$ cat src/rtl/msg_tx_pkg.sv
// Shared definitions for the status message transmitter: ASCII codes, request
// codes, queue entry layout and the frame byte table.
package msg_tx_pkg;

    localparam logic [7:0] ASCII_HASH = 8'h23;
    localparam logic [7:0] ASCII_DASH = 8'h2D;
    localparam logic [7:0] ASCII_ONE  = 8'h31;
    localparam logic [7:0] ASCII_QM   = 8'h3F;
    localparam logic [7:0] ASCII_B    = 8'h42;
    localparam logic [7:0] ASCII_C    = 8'h43;
    localparam logic [7:0] ASCII_D    = 8'h44;
    localparam logic [7:0] ASCII_E    = 8'h45;
    localparam logic [7:0] ASCII_F    = 8'h46;
    localparam logic [7:0] ASCII_I    = 8'h49;
    localparam logic [7:0] ASCII_M    = 8'h4D;
    localparam logic [7:0] ASCII_N    = 8'h4E;
    localparam logic [7:0] ASCII_P    = 8'h50;
    localparam logic [7:0] ASCII_R    = 8'h52;
    localparam logic [7:0] ASCII_S    = 8'h53;
    localparam logic [7:0] ASCII_U    = 8'h55;

    localparam logic [1:0] UNIT_E       = 2'd0;
    localparam logic [1:0] UNIT_C       = 2'd1;
    localparam logic [1:0] UNIT_R       = 2'd2;
    localparam logic [1:0] UNIT_ILLEGAL = 2'd3;

    localparam int ENTRY_W = 6;

    typedef enum logic [1:0] {
        REQ_FIM = 2'd0,
        REQ_BPM = 2'd1,
        REQ_BDM = 2'd2,
        REQ_END = 2'd3
    } req_type_e;

    typedef struct packed {
        req_type_e  rtype;
        logic [1:0] unit;
        logic [1:0] block;
    } req_entry_t;

    typedef enum logic [1:0] {
        ST_IDLE = 2'd0,
        ST_LOAD = 2'd1,
        ST_WAIT = 2'd2,
        ST_GAP  = 2'd3
    } tx_state_e;

    function automatic logic [7:0] unit_char(input logic [1:0] unit);
        case (unit)
            UNIT_E:  return ASCII_E;
            UNIT_C:  return ASCII_C;
            UNIT_R:  return ASCII_R;
            default: return ASCII_QM;
        endcase
    endfunction

    // Any index past the end of a frame maps to the terminator.
    function automatic logic [7:0] frame_byte(input req_entry_t e, input logic [3:0] idx);
        logic [7:0] b;
        b = ASCII_HASH;
        case (e.rtype)
            REQ_FIM, REQ_BDM: begin
                case (idx)
                    4'd0:    b = (e.rtype == REQ_FIM) ? ASCII_F : ASCII_B;
                    4'd1:    b = (e.rtype == REQ_FIM) ? ASCII_I : ASCII_D;
                    4'd2:    b = ASCII_M;
                    4'd3:    b = ASCII_DASH;
                    4'd4:    b = unit_char(e.unit);
                    4'd5:    b = ASCII_DASH;
                    default: b = ASCII_HASH;
                endcase
            end
            REQ_BPM: begin
                case (idx)
                    4'd0:    b = ASCII_B;
                    4'd1:    b = ASCII_P;
                    4'd2:    b = ASCII_M;
                    4'd3:    b = ASCII_DASH;
                    4'd4:    b = ASCII_S;
                    4'd5:    b = ASCII_U;
                    4'd6:    b = ASCII_DASH;
                    4'd7:    b = ASCII_B;
                    4'd8:    b = ASCII_ONE + {6'd0, e.block};
                    4'd9:    b = ASCII_DASH;
                    default: b = ASCII_HASH;
                endcase
            end
            REQ_END: begin
                case (idx)
                    4'd0:    b = ASCII_E;
                    4'd1:    b = ASCII_N;
                    4'd2:    b = ASCII_D;
                    4'd3:    b = ASCII_DASH;
                    default: b = ASCII_HASH;
                endcase
            end
            default: b = ASCII_HASH;
        endcase
        return b;
    endfunction

endpackage

$ cat src/rtl/msg_tx_fifo.sv
// Request queue for msg_tx: synchronous FIFO of 6-bit entries with a
// combinational read port; pointers wrap modulo the depth.
module msg_tx_fifo
    import msg_tx_pkg::*;
#(
    parameter int FIFO_DEPTH_LOG2 = 2
) (
    input  logic               clk,
    input  logic               rst,
    input  logic               push,
    input  logic               pop,
    input  logic [ENTRY_W-1:0] din,
    output logic [ENTRY_W-1:0] dout,
    output logic               full,
    output logic               empty
);
    localparam int DEPTH = 1 << FIFO_DEPTH_LOG2;
    localparam logic [FIFO_DEPTH_LOG2-1:0] PTR_ONE  = (FIFO_DEPTH_LOG2)'(1);
    localparam logic [FIFO_DEPTH_LOG2:0]   CNT_ONE  = (FIFO_DEPTH_LOG2 + 1)'(1);
    localparam logic [FIFO_DEPTH_LOG2:0]   CNT_FULL = (FIFO_DEPTH_LOG2 + 1)'(DEPTH);

    logic [ENTRY_W-1:0]         r_mem [DEPTH];
    logic [FIFO_DEPTH_LOG2-1:0] r_wr_ptr;
    logic [FIFO_DEPTH_LOG2-1:0] r_rd_ptr;
    logic [FIFO_DEPTH_LOG2:0]   r_count;
    logic                       w_push;
    logic                       w_pop;

    assign full   = (r_count == CNT_FULL);
    assign empty  = (r_count == '0);
    assign w_push = push && !full;
    assign w_pop  = pop && !empty;
    assign dout   = r_mem[r_rd_ptr];

    // Storage, pointers and occupancy; simultaneous push and pop keep the count.
    always_ff @(posedge clk or posedge rst) begin
        if (rst) begin
            r_wr_ptr <= '0;
            r_rd_ptr <= '0;
            r_count  <= '0;
            for (int i = 0; i < DEPTH; i++) begin
                r_mem[i] <= '0;
            end
        end else begin
            if (w_push) begin
                r_mem[r_wr_ptr] <= din;
                r_wr_ptr        <= r_wr_ptr + PTR_ONE;
            end
            if (w_pop) begin
                r_rd_ptr <= r_rd_ptr + PTR_ONE;
            end
            case ({w_push, w_pop})
                2'b10:   r_count <= r_count + CNT_ONE;
                2'b01:   r_count <= r_count - CNT_ONE;
                default: r_count <= r_count;
            endcase
        end
    end

endmodule

$ cat src/rtl/msg_tx.sv
// Status message transmitter: queues event requests and streams each one as a
// '#'-terminated ASCII frame into uart_tx over a start/done byte handshake.
module msg_tx
    import msg_tx_pkg::*;
#(
    parameter int FIFO_DEPTH_LOG2 = 2,
    parameter int GAP_CYCLES      = 4340,
    parameter int TX_TIMEOUT      = 500000
) (
    input  logic       clk_50M,
    input  logic       reset,
    input  logic       req_valid,
    input  logic [1:0] req_type,
    input  logic [1:0] req_unit,
    input  logic [1:0] req_block,
    output logic       req_ready,
    output logic [7:0] tx_data,
    output logic       tx_start,
    input  logic       tx_done,
    output logic       msg_active,
    output logic       msg_sent,
    output logic       err_drop,
    output logic       err_timeout
);
    localparam logic [18:0] TIMEOUT_LAST = 19'(TX_TIMEOUT - 1);
    // IDLE and LOAD account for two of the idle cycles before the next tx_start.
    localparam logic [18:0] GAP_LAST     = 19'((GAP_CYCLES > 3) ? (GAP_CYCLES - 3) : 0);

    tx_state_e          r_state;
    req_entry_t         r_entry;
    logic [3:0]         r_idx;
    logic [18:0]        r_cnt;
    logic [7:0]         r_tx_data;
    logic               r_tx_start;
    logic               r_msg_active;
    logic               r_msg_sent;
    logic               r_err_drop;
    logic               r_err_timeout;

    logic               w_full;
    logic               w_empty;
    logic               w_illegal;
    logic               w_push;
    logic               w_pop;
    logic [ENTRY_W-1:0] w_din;
    logic [ENTRY_W-1:0] w_dout;

    assign w_illegal = ((req_type == REQ_FIM) || (req_type == REQ_BDM)) && (req_unit == UNIT_ILLEGAL);
    assign w_push    = req_valid && !w_full && !w_illegal;
    assign w_pop     = (r_state == ST_IDLE) && !w_empty;
    assign w_din     = {req_type, req_unit, req_block};

    assign req_ready   = !w_full;
    assign tx_data     = r_tx_data;
    assign tx_start    = r_tx_start;
    assign msg_active  = r_msg_active;
    assign msg_sent    = r_msg_sent;
    assign err_drop    = r_err_drop;
    assign err_timeout = r_err_timeout;

    msg_tx_fifo #(
        .FIFO_DEPTH_LOG2(FIFO_DEPTH_LOG2)
    ) u_fifo (
        .clk   (clk_50M),
        .rst   (reset),
        .push  (w_push),
        .pop   (w_pop),
        .din   (w_din),
        .dout  (w_dout),
        .full  (w_full),
        .empty (w_empty)
    );

    // Rejected request strobe: queue full or an illegal unit on FIM/BDM.
    always_ff @(posedge clk_50M or posedge reset) begin
        if (reset) begin
            r_err_drop <= 1'b0;
        end else begin
            r_err_drop <= req_valid && (w_full || w_illegal);
        end
    end

    // Frame sequencer; follow-on bytes launch straight from WAIT so tx_start trails tx_done by one cycle.
    always_ff @(posedge clk_50M or posedge reset) begin
        if (reset) begin
            r_state       <= ST_IDLE;
            r_entry       <= '0;
            r_idx         <= 4'd0;
            r_cnt         <= 19'd0;
            r_tx_data     <= 8'd0;
            r_tx_start    <= 1'b0;
            r_msg_active  <= 1'b0;
            r_msg_sent    <= 1'b0;
            r_err_timeout <= 1'b0;
        end else begin
            r_tx_start    <= 1'b0;
            r_msg_sent    <= 1'b0;
            r_err_timeout <= 1'b0;
            case (r_state)
                ST_IDLE: begin
                    if (!w_empty) begin
                        r_entry <= req_entry_t'(w_dout);
                        r_idx   <= 4'd0;
                        r_state <= ST_LOAD;
                    end
                end
                ST_LOAD: begin
                    r_tx_data    <= frame_byte(r_entry, r_idx);
                    r_tx_start   <= 1'b1;
                    r_msg_active <= 1'b1;
                    r_cnt        <= 19'd0;
                    r_state      <= ST_WAIT;
                end
                ST_WAIT: begin
                    if (tx_done && !r_tx_start) begin
                        r_cnt <= 19'd0;
                        if (r_tx_data == ASCII_HASH) begin
                            r_msg_sent   <= 1'b1;
                            r_msg_active <= 1'b0;
                            r_state      <= ST_GAP;
                        end else begin
                            r_idx      <= r_idx + 4'd1;
                            r_tx_data  <= frame_byte(r_entry, r_idx + 4'd1);
                            r_tx_start <= 1'b1;
                        end
                    end else if (r_cnt == TIMEOUT_LAST) begin
                        r_err_timeout <= 1'b1;
                        r_msg_active  <= 1'b0;
                        r_cnt         <= 19'd0;
                        r_state       <= ST_GAP;
                    end else begin
                        r_cnt <= r_cnt + 19'd1;
                    end
                end
                ST_GAP: begin
                    if (r_cnt == GAP_LAST) begin
                        r_cnt   <= 19'd0;
                        r_state <= ST_IDLE;
                    end else begin
                        r_cnt <= r_cnt + 19'd1;
                    end
                end
                default: r_state <= ST_IDLE;
            endcase
        end
    end

endmodule

$ cat config.mk
export PLATFORM = asap7
export DESIGN_NAME = msg_tx
export DESIGN_NICKNAME = d
export VERILOG_FILES = /design/src/rtl/msg_tx_pkg.sv /design/src/rtl/msg_tx_fifo.sv /design/src/rtl/msg_tx.sv
export SDC_FILE = /design/constraint.sdc
export NUM_CORES = 1
export LEC_CHECK = 0
export BUFFER_PORTS_ARGS = -buffer_cell BUFx2_ASAP7_75t_R
export CORE_ASPECT_RATIO = 1.5
export CORE_MARGIN = 1
export CORE_UTILIZATION = 50
export CORNER = BC
export DETAILED_ROUTE_END_ITERATION = 10
export PLACE_DENSITY = 0.68
export SYNTH_ARGS = -nofsm -noshare
export SYNTH_HDL_FRONTEND = slang
export SYNTH_SLANG_ARGS = --single-unit
$ cat constraint.sdc
# times in ps, capacitances in fF
create_clock -name clk_50M -period 444 [get_ports clk_50M]
set_clock_uncertainty 20 [all_clocks]
set_input_delay 0 -clock clk_50M [delete_from_list [all_inputs] [get_ports clk_50M]]
set_output_delay 0 -clock clk_50M [all_outputs]
set_load 10 [all_outputs]
==> results by stage, run 1 <==
Yosys:
- Of all flip-flops after synthesis, the portion carrying an async set or reset was 1.00.
- By count the netlist is led by 74 x DFFASRHQNx1, 47 x INVx1, 47 x NAND2x1.
- By area the synthesized netlist is led by DFFASRHQNx1 41%, NAND2x1 6.0%, OA21x2 6.0%, AND2x2 4.9%, AO21x1 4.7%.
- The number of warnings reported in the yosys synthesis log is 1.
- After synthesis, the netlist uses 42 different library cells.
- The share of the Yosys chip area taken by registers is 0.411.
- The area share of the leading cell type in the synthesized netlist is 0.411.
- The total standard cell area after synthesis is 68.3 um^2.
- The commonest register cell after synthesis is DFFASRHQNx1.
- A synthesized cell averages 0.138 um^2.
- The most instantiated library cell after synthesis is DFFASRHQNx1.
- Synthesis handed over a netlist of 495 instances.
- DFFASRHQNx1 takes more of the synthesized area than any other cell.
- The synthesis-stage register bit count is 74.

Global route:
- Global routing finished with a remaining overflow of 0.
- Entering global routing, the biggest net connects 75 pins.
- The first-pass GRT wire length is 2.12 mm.
- The aggregate global-route resource usage is 0.0850.
- The number of global-route vias before repair came to 4533.

Timing:
- The ratio of final minimum period to clock period is 0.664.
- The final count of pins violating max slew was 0.
- The hold violation count in the final report is 6.
- Across all hold checks on the routed design, the worst slack comes to -1.01 ps.
- The final-layout setup total negative slack is 0 ps.
- The final-report setup violation count is 0.
- The worst pin sits at a relative slew slack of 0.277.
- Timing would allow up to 3390 MHz.
- Setup repair after global routing left no endpoint under its margin.
- The transition time at the pin with the least slew margin is 231 ps.
- The clock period minus worst slack is 295 ps.

Floorplanning:
- The number of standard-cell rows in the floorplan is 52.
- The die covers 188 um^2.
- The floorplan step defined a core boundary enclosing 133 um^2.
- In this run the count of I/O pins placed on the die edge is 24.
- The height of the chip is 16.3 um.
- The die width is 11.5 um.
- The initial utilization of the core area, before any placement, comes to 0.512.

Clock network:
- The insertion delay to the later sink of the worst-skew pair is 48 ps.
- The post-cts resize count is 0.
- The number of buffers created by CTS is 9.
- The clock transition time at the flip-flop clock pins of the worst setup and hold paths is 19 ps.
- The tree is rooted in a BUFx4.
- After clock tree synthesis, the setup repair step added 0 buffers.
- The maximum buffer depth of the clock tree is 2.
- Hold repair after CTS inserted 46 buffers.
- The H-tree generated during clock tree synthesis spans 3 levels.
- The total clock sinks is 74.
- The clock tree from TritonCTS is built.

Critical path:
- The delay of the slowest cell on the worst path is 98 ps.
- Of all nets on the critical path, the largest fanout is 24.
- Walking the worst path, the cells encountered are INVx1, OA211x2, OR4x1, AND2x2, OR3x1, AO31x2.
- The arrival time at the worst endpoint is 318 ps.
- The worst setup path is captured at a register.
- The library cell contributing the largest single delay on the critical path is DFFASRHQNx1.
- STA puts the critical path data required time at 467 ps.
- By startpoint and endpoint, the worst setup path is classified as reg -> reg.
- The kind of start point of the critical path is a register.

Detailed routing:
- The number of iterations in the first detailed-routing pass is 4.
- Summed over all layers, the routed wires come to 1.29 mm.
- The remaining design rule violation count is 0.
- Once detail routing completed, the nets flagged for antenna violations numbered 0.
- The total via count in the routed design is 4854.
- The detailed router finished its first iteration with 100 violations.
- The routed length per instance is 1.77 um.
- Using the TritonRoute via totals, the vias-per-cell ratio works out to 6.69.

Placement:
- The placer's final routability congestion estimate is 0.595.
- The number of buffer cells added on primary ports is 22.
- The total placed instance area is 73.9 um^2.
- Once detailed placement completed, the half-perimeter wirelength came to 902 um.
- The count of placed standard cells including taps is 664.

Pwr:
- The worst-case IR drop observed on VDD is 5610 uV.
- The power density of the placed cells is 19200 nW/um^2.
- In this run the static leakage power is 0.0395 uW.

Run status:
- The checks that failed: hold timing.
- The run finished, with violations left.

Layout:
- Of the cells placed in the final design, the portion with a size suffix greater than 1 is 0.350.
- The count of filler cells inserted in the layout is 712.
- The final antenna diode count is 0.
- The total non-filler cell area in the finished layout is 78.9 um^2.
- The final standard cell count with taps included and fillers excluded is 726.
- From synthesis to final layout, the design area changed by 15.6%.
- The final layout contains 627 nets.

Job:
- Across the run, the number of max-cap violations was 0.

Min path:
- The tightest min-delay check is of the in -> async type.
## critical path: cells and delay by family, from the launching register on
| kind | cells | cell delay (ps) |
|---|---|---|
| DFF | 1 | 98 |
| and+or+nand+nor | 3 | 64 |
| AOI/OAI and AO/OA | 2 | 58 |
| buffers and inverters | 1 | 48 |
## power by group
| group | leakage (uW) | total [uW] | internal [uW] | switching [uW] |
|---|---|---|---|---|
| Sequential | 0.00847 | 506 | 357 | 148 |
| Clock | 0.00128 | 169 | 73.5 | 95.2 |
| Combinational | 0.0297 | 844 | 436 | 409 |
## final cells by class
type	instances	area, um^2	share of cell area
Timing Repair Buffer	68	4.96	0.0628
Clock buffer	11	1.22	0.0155
Tap cell	104	3.03	0.0384
Tie cell	75	3.28	0.0416
Sequential cell	74	28.1	0.355
Multi-Input combinational cell	341	35.8	0.454
Inverter	48	2.14	0.0272
Clock inverter	5	0.437	0.00554
## through the flow
stage | util | power, uW | setup slack (ps)
CTS | 0.591 | 1520 | 154
detailed placement | 0.554 | 1330 | 158
global route | 0.591 | 1570 | 145
floorplan | - | 1260 | 179
finish | 0.591 | 1520 | 149
global placement | 0.554 | 1330 | 162
## per-layer routing
metal,up-vias,routed length [um],track usage
M2,2681,453,0.173
M3,261,696,0.191
M5,0,44,0.0275
M7,-,0,0
M6,0,0,0
M1,1876,-,-
M4,36,93,0.0198
## state kept, by name (all words and copies together), names as in the netlist
register,count
err_timeout,1
r_cnt,19
u_fifo.r_wr_ptr,2
u_fifo.r_mem,24
tx_start,1
msg_active,1
r_state,2
err_drop,1
r_entry,6
u_fifo.r_count,3
tx_data,7
u_fifo.r_rd_ptr,2
r_idx,4
msg_sent,1
## layout by cell type (no fill, tap or decap), drive strengths merged, types with 3 or more instances in the layout
cell       netlist  routed
AND2            39      39
AND3            20      20
AND4            10      10
AND5             5       5
AO21            37      37
AO22             3       3
AO221            7       7
AO32             9       9
AOI21           12      12
BUF             30      79
DFFASRHQN       74      74
INV             48      53
NAND2           48      48
NOR2            13      13
NOR3             3       3
OA21            40      40
OA211           10      10
OA22             3       3
OAI21           14      14
OR2              7       7
OR3             25      25
OR4              9       9
TIEHI            1      74
XNOR2           13      13
XOR2             8       8
## worst paths after layout
check                      depth (start not counted)            endpoint  slack (ps)   startpoint
max                                                6          tx_data[0]         149     r_idx[2]
min                                                3  u_fifo.r_wr_ptr[0]          -1        reset
max reg2reg                                        6          tx_data[0]         149     r_idx[2]
min reg2reg                                        1          tx_data[5]          18   tx_data[5]
max in group asynchronous                          3          tx_data[1]         361        reset
min in group clk_50M                               6     u_fifo.r_mem[8]           2  req_unit[0]
## cells by family after synthesis
logic type | after synthesis | share of synthesized area
AOI/OAI and AO/OA | 141 | 0.228
other | 2 | 0.00128
xor gates and xnor gates | 21 | 0.0493
buffers and inverters | 78 | 0.0634
and+or+nand+nor | 179 | 0.247
DFF | 74 | 0.411
(Power assumes the default switching activity.)
==> run 2, diff against run 1 <==
==> constraint.sdc (replaced) <==
# times in ps, capacitances in fF
create_clock -name clk_50M -period 310 [get_ports clk_50M]
set_clock_uncertainty 20 [all_clocks]
set_input_delay 0 -clock clk_50M [delete_from_list [all_inputs] [get_ports clk_50M]]
set_output_delay 0 -clock clk_50M [all_outputs]
set_load 10 [all_outputs]
==> run 2 against run 1 <==
The run now ends clean. Worst setup slack worse by 120 ps. Register-to-register slack got worse by 120 ps. Critical path depth stayed put. Combinational power up 52%. Cell area grew 1.5%. Sequential power increased by 32%. Global-route usage grew 0.24 points. Fmax is 5.5% higher. Core utilization rose by 0.90 points. Largest cell class unchanged.
==> results by stage, run 2 (synthesis gave the netlist of run 1 again) <==
Layout:
- The fraction of final layout cells with drive strength greater than 1 was 0.365 (+0.0143).
- The flip-flop count of the largest register, all copies and words added came to 24 (unchanged).
- The layout net count came to 641 (+2.2%).
- Leaving out fill and tap cells, the most frequent cells in the layout are 74 x DFFASRHQNx1, 74 x TIEHIx1, 72 x BUFx2, 47 x NAND2x1, 46 x INVx1.
- The register with the most flip-flops is u_fifo.r_mem.
- The final antenna diode count is 0 (unchanged).
- Relative to the synthesized area, the layout overhead comes to 17.4%.

Critical path:
- The highest fanout seen on the critical path is 5 (-79%).
- The critical path start-end classification is reg -> reg.
- The kind of start point of the critical path is a register.
- The startpoint of the most critical setup path is r_cnt[1].
- The slowest stage of the critical path belongs to the cell DFFASRHQNx1.
- Walking the worst path, the cells encountered are OR4x1, OR4x2, OR3x2, OR4x1, XOR2x2, AND2x4.
- The arrival time at the worst endpoint is 293 ps (-25 ps).
- The depth of the worst register-to-register path came to 6 (unchanged).
- The endpoint identified for the worst register-to-register timing path is r_cnt[18].
- In this run the critical register-to-register path is launched from r_cnt[1].
- The setup slack on the worst flop-to-flop path is 31 ps (-119 ps).
- The endpoint required time on the critical path came to 324 ps (-144 ps).
- The delay of the slowest cell on the worst path is 56 ps (-42 ps).
- STA classifies the critical path endpoint as a register.
- The cell that appears most often on the critical path is OR4x1.

Detailed routing:
- The routed length per instance is 1.76 um (-0.82%).
- The final routed wirelength across all metal layers is 1.30 mm (+1.1%).
- The count of routing violations after the opening detailed-route iteration is 145 (+45%).
- The mean number of vias per cell is 6.64 (-0.68%).
- The number of iterations in the first detailed-routing pass is 5 (+1).
- The total via count in the routed design is 4914 (+1.2%).
- The remaining design rule violation count is 0 (unchanged).
- The post-route antenna net violation count was 0 (unchanged).

Timing:
- The final-layout setup total negative slack is 0 ps (unchanged).
- The ratio of final minimum period to clock period was 0.901 (+0.237).
- Setup repair after global routing left no endpoint under its margin.
- The final-report setup violation count was 0 (unchanged).
- The transition time at the pin with the least slew margin was 133 ps (-98.2 ps).
- The tightest slew margin relative to the limit came to 0.584 (+0.307).
- The highest clock rate is 3580 MHz (+5.5%).
- The worst setup slack after layout was 30.8 ps (-119 ps).
- The clock period minus worst slack was 279 ps (-15.5 ps).
- The final count of pins violating max slew is 0 (unchanged).
- The hold violation count in the final report is 0 (-6).

Pwr:
- The leakage power of the design is 0.0407 uW (+3.2%).
- The power density of the placed cells is 27300 nW/um^2 (+42%).
- The maximum resistive drop on vdd was 8790 uV (+57%).

Clock network:
- The insertion delay to the later sink of the worst-skew pair is 48 ps (about the same).
- Clock tree synthesis selected as its root buffer the cell BUFx4.
- The total clock sinks is 74 (unchanged).
- The clock tree from TritonCTS is built.
- The CTS H-tree depth came to 3 (unchanged).
- The number of buffers created by CTS was 9 (unchanged).
- The clock transition time at the flip-flop clock pins of the worst setup and hold paths is 19 ps (about the same).
- The maximum buffer depth of the clock tree came to 2 (unchanged).

Floorplanning:
- The die width came to 11.5 um (unchanged).
- The total die area is 188 um^2 (unchanged).
- The height of the chip is 16.3 um (unchanged).
- The effective utilization at floorplan is 0.512 (unchanged).
- The number of standard-cell rows in the floorplan is 52 (unchanged).
- The number of placed I/O pins is 24 (unchanged).
- The core outline area is 133 um^2 (unchanged).

Placement:
- The placer's final routability congestion estimate is 0.580 (-2.5%).
- The pre-CTS worst setup slack is 35.8 ps (-123 ps).
- The number of buffer cells added on primary ports is 22 (unchanged).
- The post-DP HPWL was 933 um (+3.4%).

Min path:
- Along the worst hold path, the cell count comes to 6.
- The type of the worst min-delay path is in -> reg.
- The worst hold path terminates at u_fifo.r_mem[20].
- The source of the worst hold timing path is req_unit[0].

Global route:
- The first-pass GRT wire length is 2.17 mm (+2.4%).
- The aggregate global-route resource usage is 0.0874 (+0.00244).
- The number of global-route vias before repair was 4657 (+2.7%).
- The total global routing overflow is 0 (unchanged).
- The pin count of the biggest net entering global routing is 51 (-32%).

Run status:
- The run finished with clean final reports.

Job:
- The number of maximum-capacitance violations was 0 (unchanged).
-- run 2: changes by cell type in the layout (fill, tap and decap cells not counted), sizes merged --
cell | before | now
BUF | 79 | 93
-- run 2: how the worst max path moves through the flow --
stage	to	slack, ps
floorplan	r_cnt[18]	45
global placement	r_cnt[18]	39
detailed placement	r_cnt[18]	36
CTS	r_cnt[18]	32
global route	r_cnt[18]	25
finish	r_cnt[18]	31
-- run 2: area by class of cell --
class | count | area (um^2)
Tie cell | 75 | 3.28
Clock buffer | 11 | 1.17
Sequential cell | 74 | 28.1
Fill cell | 729 | 53.3
Tap cell | 104 | 3.03
Timing Repair Buffer | 82 | 6.20
Clock inverter | 5 | 0.452
Inverter | 48 | 2.14
Multi-Input combinational cell | 341 | 35.8
-- run 2: critical path, delay by kind of cell (launching register included) --
family | cells | cell delay [ps]
and+or+nand+nor | 5 | 160
DFF | 1 | 56
xor gates and xnor gates | 1 | 27
-- run 2: what timing repair did --
| item | in CTS | in global routing |
|---|---|---|
| hold buffers | 49 | 0 |
| setup endpoints to repair | 0 | 0 |
| setup buffers | 0 | 0 |
| endpoints found under the hold margin | 65 | 0 |
| gates resized for setup | 0 | 0 |
-- run 2: routing by layer --
layer  global-route usage  share of wire  up-vias  wire length (um)
M7                      0              0        -                 0
M6                      0              0        0                 0
M5                 0.0249          0.021        0                27
M4                 0.0192          0.068       28                89
M3                  0.201           0.56      253               734
M2                  0.176           0.35     2729               449
M1                      -              -     1904                 -
-- run 2: report_power, final --
group          switching [uW]  internal (uW)
Combinational             645            637
Clock                     138           98.8
Sequential                156            511
-- run 2: metrics by stage --
| stage | hold slack (ps) | power, uW | instances | utilization | cell area [um^2] |
|---|---|---|---|---|---|
| after floorplan | -20.5 | 1800 | 568 | - | 71.5 |
| after global placement | -6.85 | 1910 | 675 | 0.562 | 74.9 |
| after detailed placement | -6.17 | 1920 | 675 | 0.562 | 74.9 |
| after CTS | 0.376 | 2180 | 740 | 0.600 | 80.1 |
| after global routing | 0.702 | 2260 | 740 | 0.600 | 80.1 |
| final | 1.23 | 2190 | 740 | 0.600 | 80.1 |
==> run 3, diff against run 2 <==
--- a/config.mk
+++ b/config.mk
@@ -11,7 +11,7 @@
 export CORE_UTILIZATION = 50
 export CORNER = BC
 export DETAILED_ROUTE_END_ITERATION = 10
-export PLACE_DENSITY = 0.68
+export PLACE_DENSITY_LB_ADDON = 0.1
 export SYNTH_ARGS = -nofsm -noshare
 export SYNTH_HDL_FRONTEND = slang
 export SYNTH_SLANG_ARGS = --single-unit
==> run 3 against run 2 <==
Final cell count did not move. Register-to-register slack got worse by 2 ps. Count of clock-buffer cells in the layout is 2 higher. Routed wire length grew 3.5%. Critical path depth unchanged. Global-route usage rose by 0.067 points. Critical path type unchanged. Largest power group unchanged. Hold slack gained 1.4 ps. Sequential share of layout area down 0.057 points. Sequential power decreased by 1%.
==> results by stage, run 3 (synthesis gave the netlist of run 1 again) <==
Placement:
- The number of buffer cells added on primary ports is 22 (unchanged).
- The post-DP HPWL came to 925 um (-0.84%).
- The placer's final routability congestion estimate is 0.569 (-1.8%).
- The total placed instance area is 74.8 um^2 (-0.19%).

Clock network:
- The number of buffers inserted by post-CTS setup repair is 0 (unchanged).
- The insertion delay to the later sink of the worst-skew pair is 47 ps (about the same).
- TritonCTS built the clock tree.
- The count of hold-fix buffers inserted at cts is 50 (+2.0%).
- The clock transition time at the flip-flop clock pins of the worst setup and hold paths came to 18 ps (about the same).
- The total clock sinks is 74 (unchanged).
- The clock root buffer master is BUFx4.
- The number of buffers created by CTS was 9 (unchanged).
- The maximum buffer depth of the clock tree came to 2 (unchanged).
- The CTS H-tree depth is 3 (unchanged).
- The post-cts resize count is 0 (unchanged).

Pwr:
- The leakage power of the design came to 0.0408 uW (+0.20%).
- The maximum resistive drop on vdd is 7980 uV (-9.2%).
- The power density of the placed cells is 27400 nW/um^2 (+0.62%).

Floorplanning:
- The height of the chip is 16.3 um (unchanged).
- The number of standard-cell rows in the floorplan is 52 (unchanged).
- The number of placed I/O pins is 24 (unchanged).
- The total die area is 188 um^2 (unchanged).
- The core outline area is 133 um^2 (unchanged).
- The effective utilization at floorplan is 0.512 (unchanged).
- The die width is 11.5 um (unchanged).

Layout:
- The count of filler cells inserted in the layout is 715 (-1.9%).
- The layout net count came to 641 (unchanged).
- The total non-filler cell area in the finished layout is 80.2 um^2 (+0.16%).
- The layout overhead on the synthesized area is 17.6%.
- The top cell types in the final layout, fill and taps aside, are 74 x DFFASRHQNx1, 74 x TIEHIx1, 73 x BUFx2, 47 x NAND2x1, 46 x INVx1.
- The final antenna diode count was 0 (unchanged).
- The register with the most flip-flops is u_fifo.r_mem.
- The flip-flop count of the largest register, all copies and words added came to 24 (unchanged).
- The fraction of final layout cells with drive strength greater than 1 is 0.365 (unchanged).

Detailed routing:
- The routed length per instance is 1.82 um (+3.5%).
- The final routed wirelength across all metal layers came to 1.35 mm (+3.5%).
- The number of iterations in the first detailed-routing pass is 4 (-1).
- The remaining design rule violation count is 0 (unchanged).
- The count of routing violations after the opening detailed-route iteration is 115 (-21%).
- The mean number of vias per cell is 6.64 (about the same).
- The post-route antenna net violation count is 0 (unchanged).
- The total via count in the routed design is 4916 (+0.041%).

Critical path:
- The arrival time at the worst endpoint was 295 ps (+2 ps).
- The number of gates on the worst path with buffers counted is 6 (unchanged).
- The end point of the critical path is r_cnt[18].
- The setup slack on the worst flop-to-flop path is 29 ps (-2 ps).
- The cell family contributing the most delay on the critical path is simple AND/OR/NAND/NOR gates.
- The delay of the slowest cell on the worst path is 57 ps (about the same).
- The critical path start-end classification is reg -> reg.
- The highest fanout seen on the critical path was 5 (unchanged).
- The endpoint required time on the critical path is 325 ps (about the same).
- The kind of capture point of the worst setup path is a register.
- The startpoint of the worst-slack reg-to-reg timing path is r_cnt[1].
- The startpoint of the most critical setup path is r_cnt[1].
- The dominant cell type by count on the critical path is OR4x1.
- The worst setup path is launched from a register.
- The critical path goes through OR4x1, OR4x2, OR3x2, OR4x1, XOR2x2, AND2x4.
- The largest individual stage delay along the critical path comes from the cell DFFASRHQNx1.
- The number of buffers and inverters on the critical path came to 0 (unchanged).
- The end of the worst register-to-register path is r_cnt[18].
- The depth of the worst register-to-register path came to 6 (unchanged).

Timing:
- The ratio of final minimum period to clock period is 0.906 (+0.00500).
- The tightest slew margin relative to the limit came to 0.606 (+0.0225).
- The highest clock rate came to 3560 MHz (-0.55%).
- Setup repair after global routing left no endpoint under its margin.
- The hold violation count in the final report was 0 (unchanged).
- The transition time at the pin with the least slew margin is 126 ps (-7.19 ps).
- The final-layout setup total negative slack is 0 ps (unchanged).
- The final-report setup violation count is 0 (unchanged).
- The clock period minus worst slack is 281 ps (+1.55 ps).
- The final count of pins violating max slew is 0 (unchanged).

Global route:
- The pin count of the biggest net entering global routing is 53 (+3.9%).
- The aggregate global-route resource usage came to 0.0881 (+0.000669).
- The total global routing overflow came to 0 (unchanged).
- The first-pass GRT wire length was 2.17 mm (about the same).
- The number of global-route vias before repair came to 4560 (-2.1%).

Run status:
- The flow ran to the end, and the final reports show no timing, DRC or antenna violations.

Min path:
- The type of the worst min-delay path is in -> reg.

Job:
- The number of maximum-capacitance violations is 0 (unchanged).
==> run 3: routing by layer <==
layer | vias up | wire (um) | GRT usage
M7 | - | 0 | 0
M6 | 0 | 0 | 0
M5 | 0 | 31 | 0.0273
M4 | 32 | 104 | 0.0164
M3 | 266 | 744 | 0.199
M2 | 2714 | 465 | 0.182
M1 | 1904 | - | -
==> run 3: report_power, final <==
| part | leakage, uW | switching, uW | internal, uW |
|---|---|---|---|
| Sequential | 0.00847 | 146 | 511 |
| Combinational | 0.0309 | 652 | 632 |
| Clock | 0.00144 | 132 | 130 |
| Total | 0.0408 | 930 | 1270 |
==> run 3: worst min path at each step <==
| stage | start | endpoint | slack [ps] | cells past startpoint |
|---|---|---|---|---|
| final | req_unit[0] | u_fifo.r_mem[8] | 3 | 6 |
| after CTS | tx_done | msg_sent | 1 | 7 |
| after detailed placement | tx_done | msg_sent | -7 | 2 |
| after global placement | tx_done | msg_sent | -7 | 2 |
| after floorplan | tx_done | msg_sent | -21 | 1 |
| after global routing | tx_done | msg_sent | 2 | 7 |
==> run 3: worst register-to-register path, delay by kind of cell (launching register included) <==
kind | cells | stage delay (ps)
flops | 1 | 57
xor+xnor | 1 | 27
simple gates | 5 | 164
==> run 3: through the flow <==
stage	instances	setup WS, ps	utilization	power, uW	hold slack, ps
6_report	740	29.2	0.601	2200	2.61
3_3_place_gp	674	38.6	0.560	1910	-6.78
4_1_cts	740	31.6	0.601	2200	1.16
2_1_floorplan	568	45.2	-	1800	-20.5
3_5_place_dp	674	36.2	0.560	1910	-6.70
5_1_grt	740	26.5	0.601	2270	2.09
==> run 3: area by class of cell <==
class                           instances  area (um^2)  area share
Sequential cell                        74         28.1       0.350
Inverter                               48         2.14      0.0267
Timing Repair Buffer                   82         6.12      0.0763
Tap cell                              104         3.03      0.0378
Tie cell                               75         3.28      0.0409
Clock buffer                           13         1.57      0.0196
Clock inverter                          3        0.248     0.00309
Multi-Input combinational cell        341         35.8       0.446
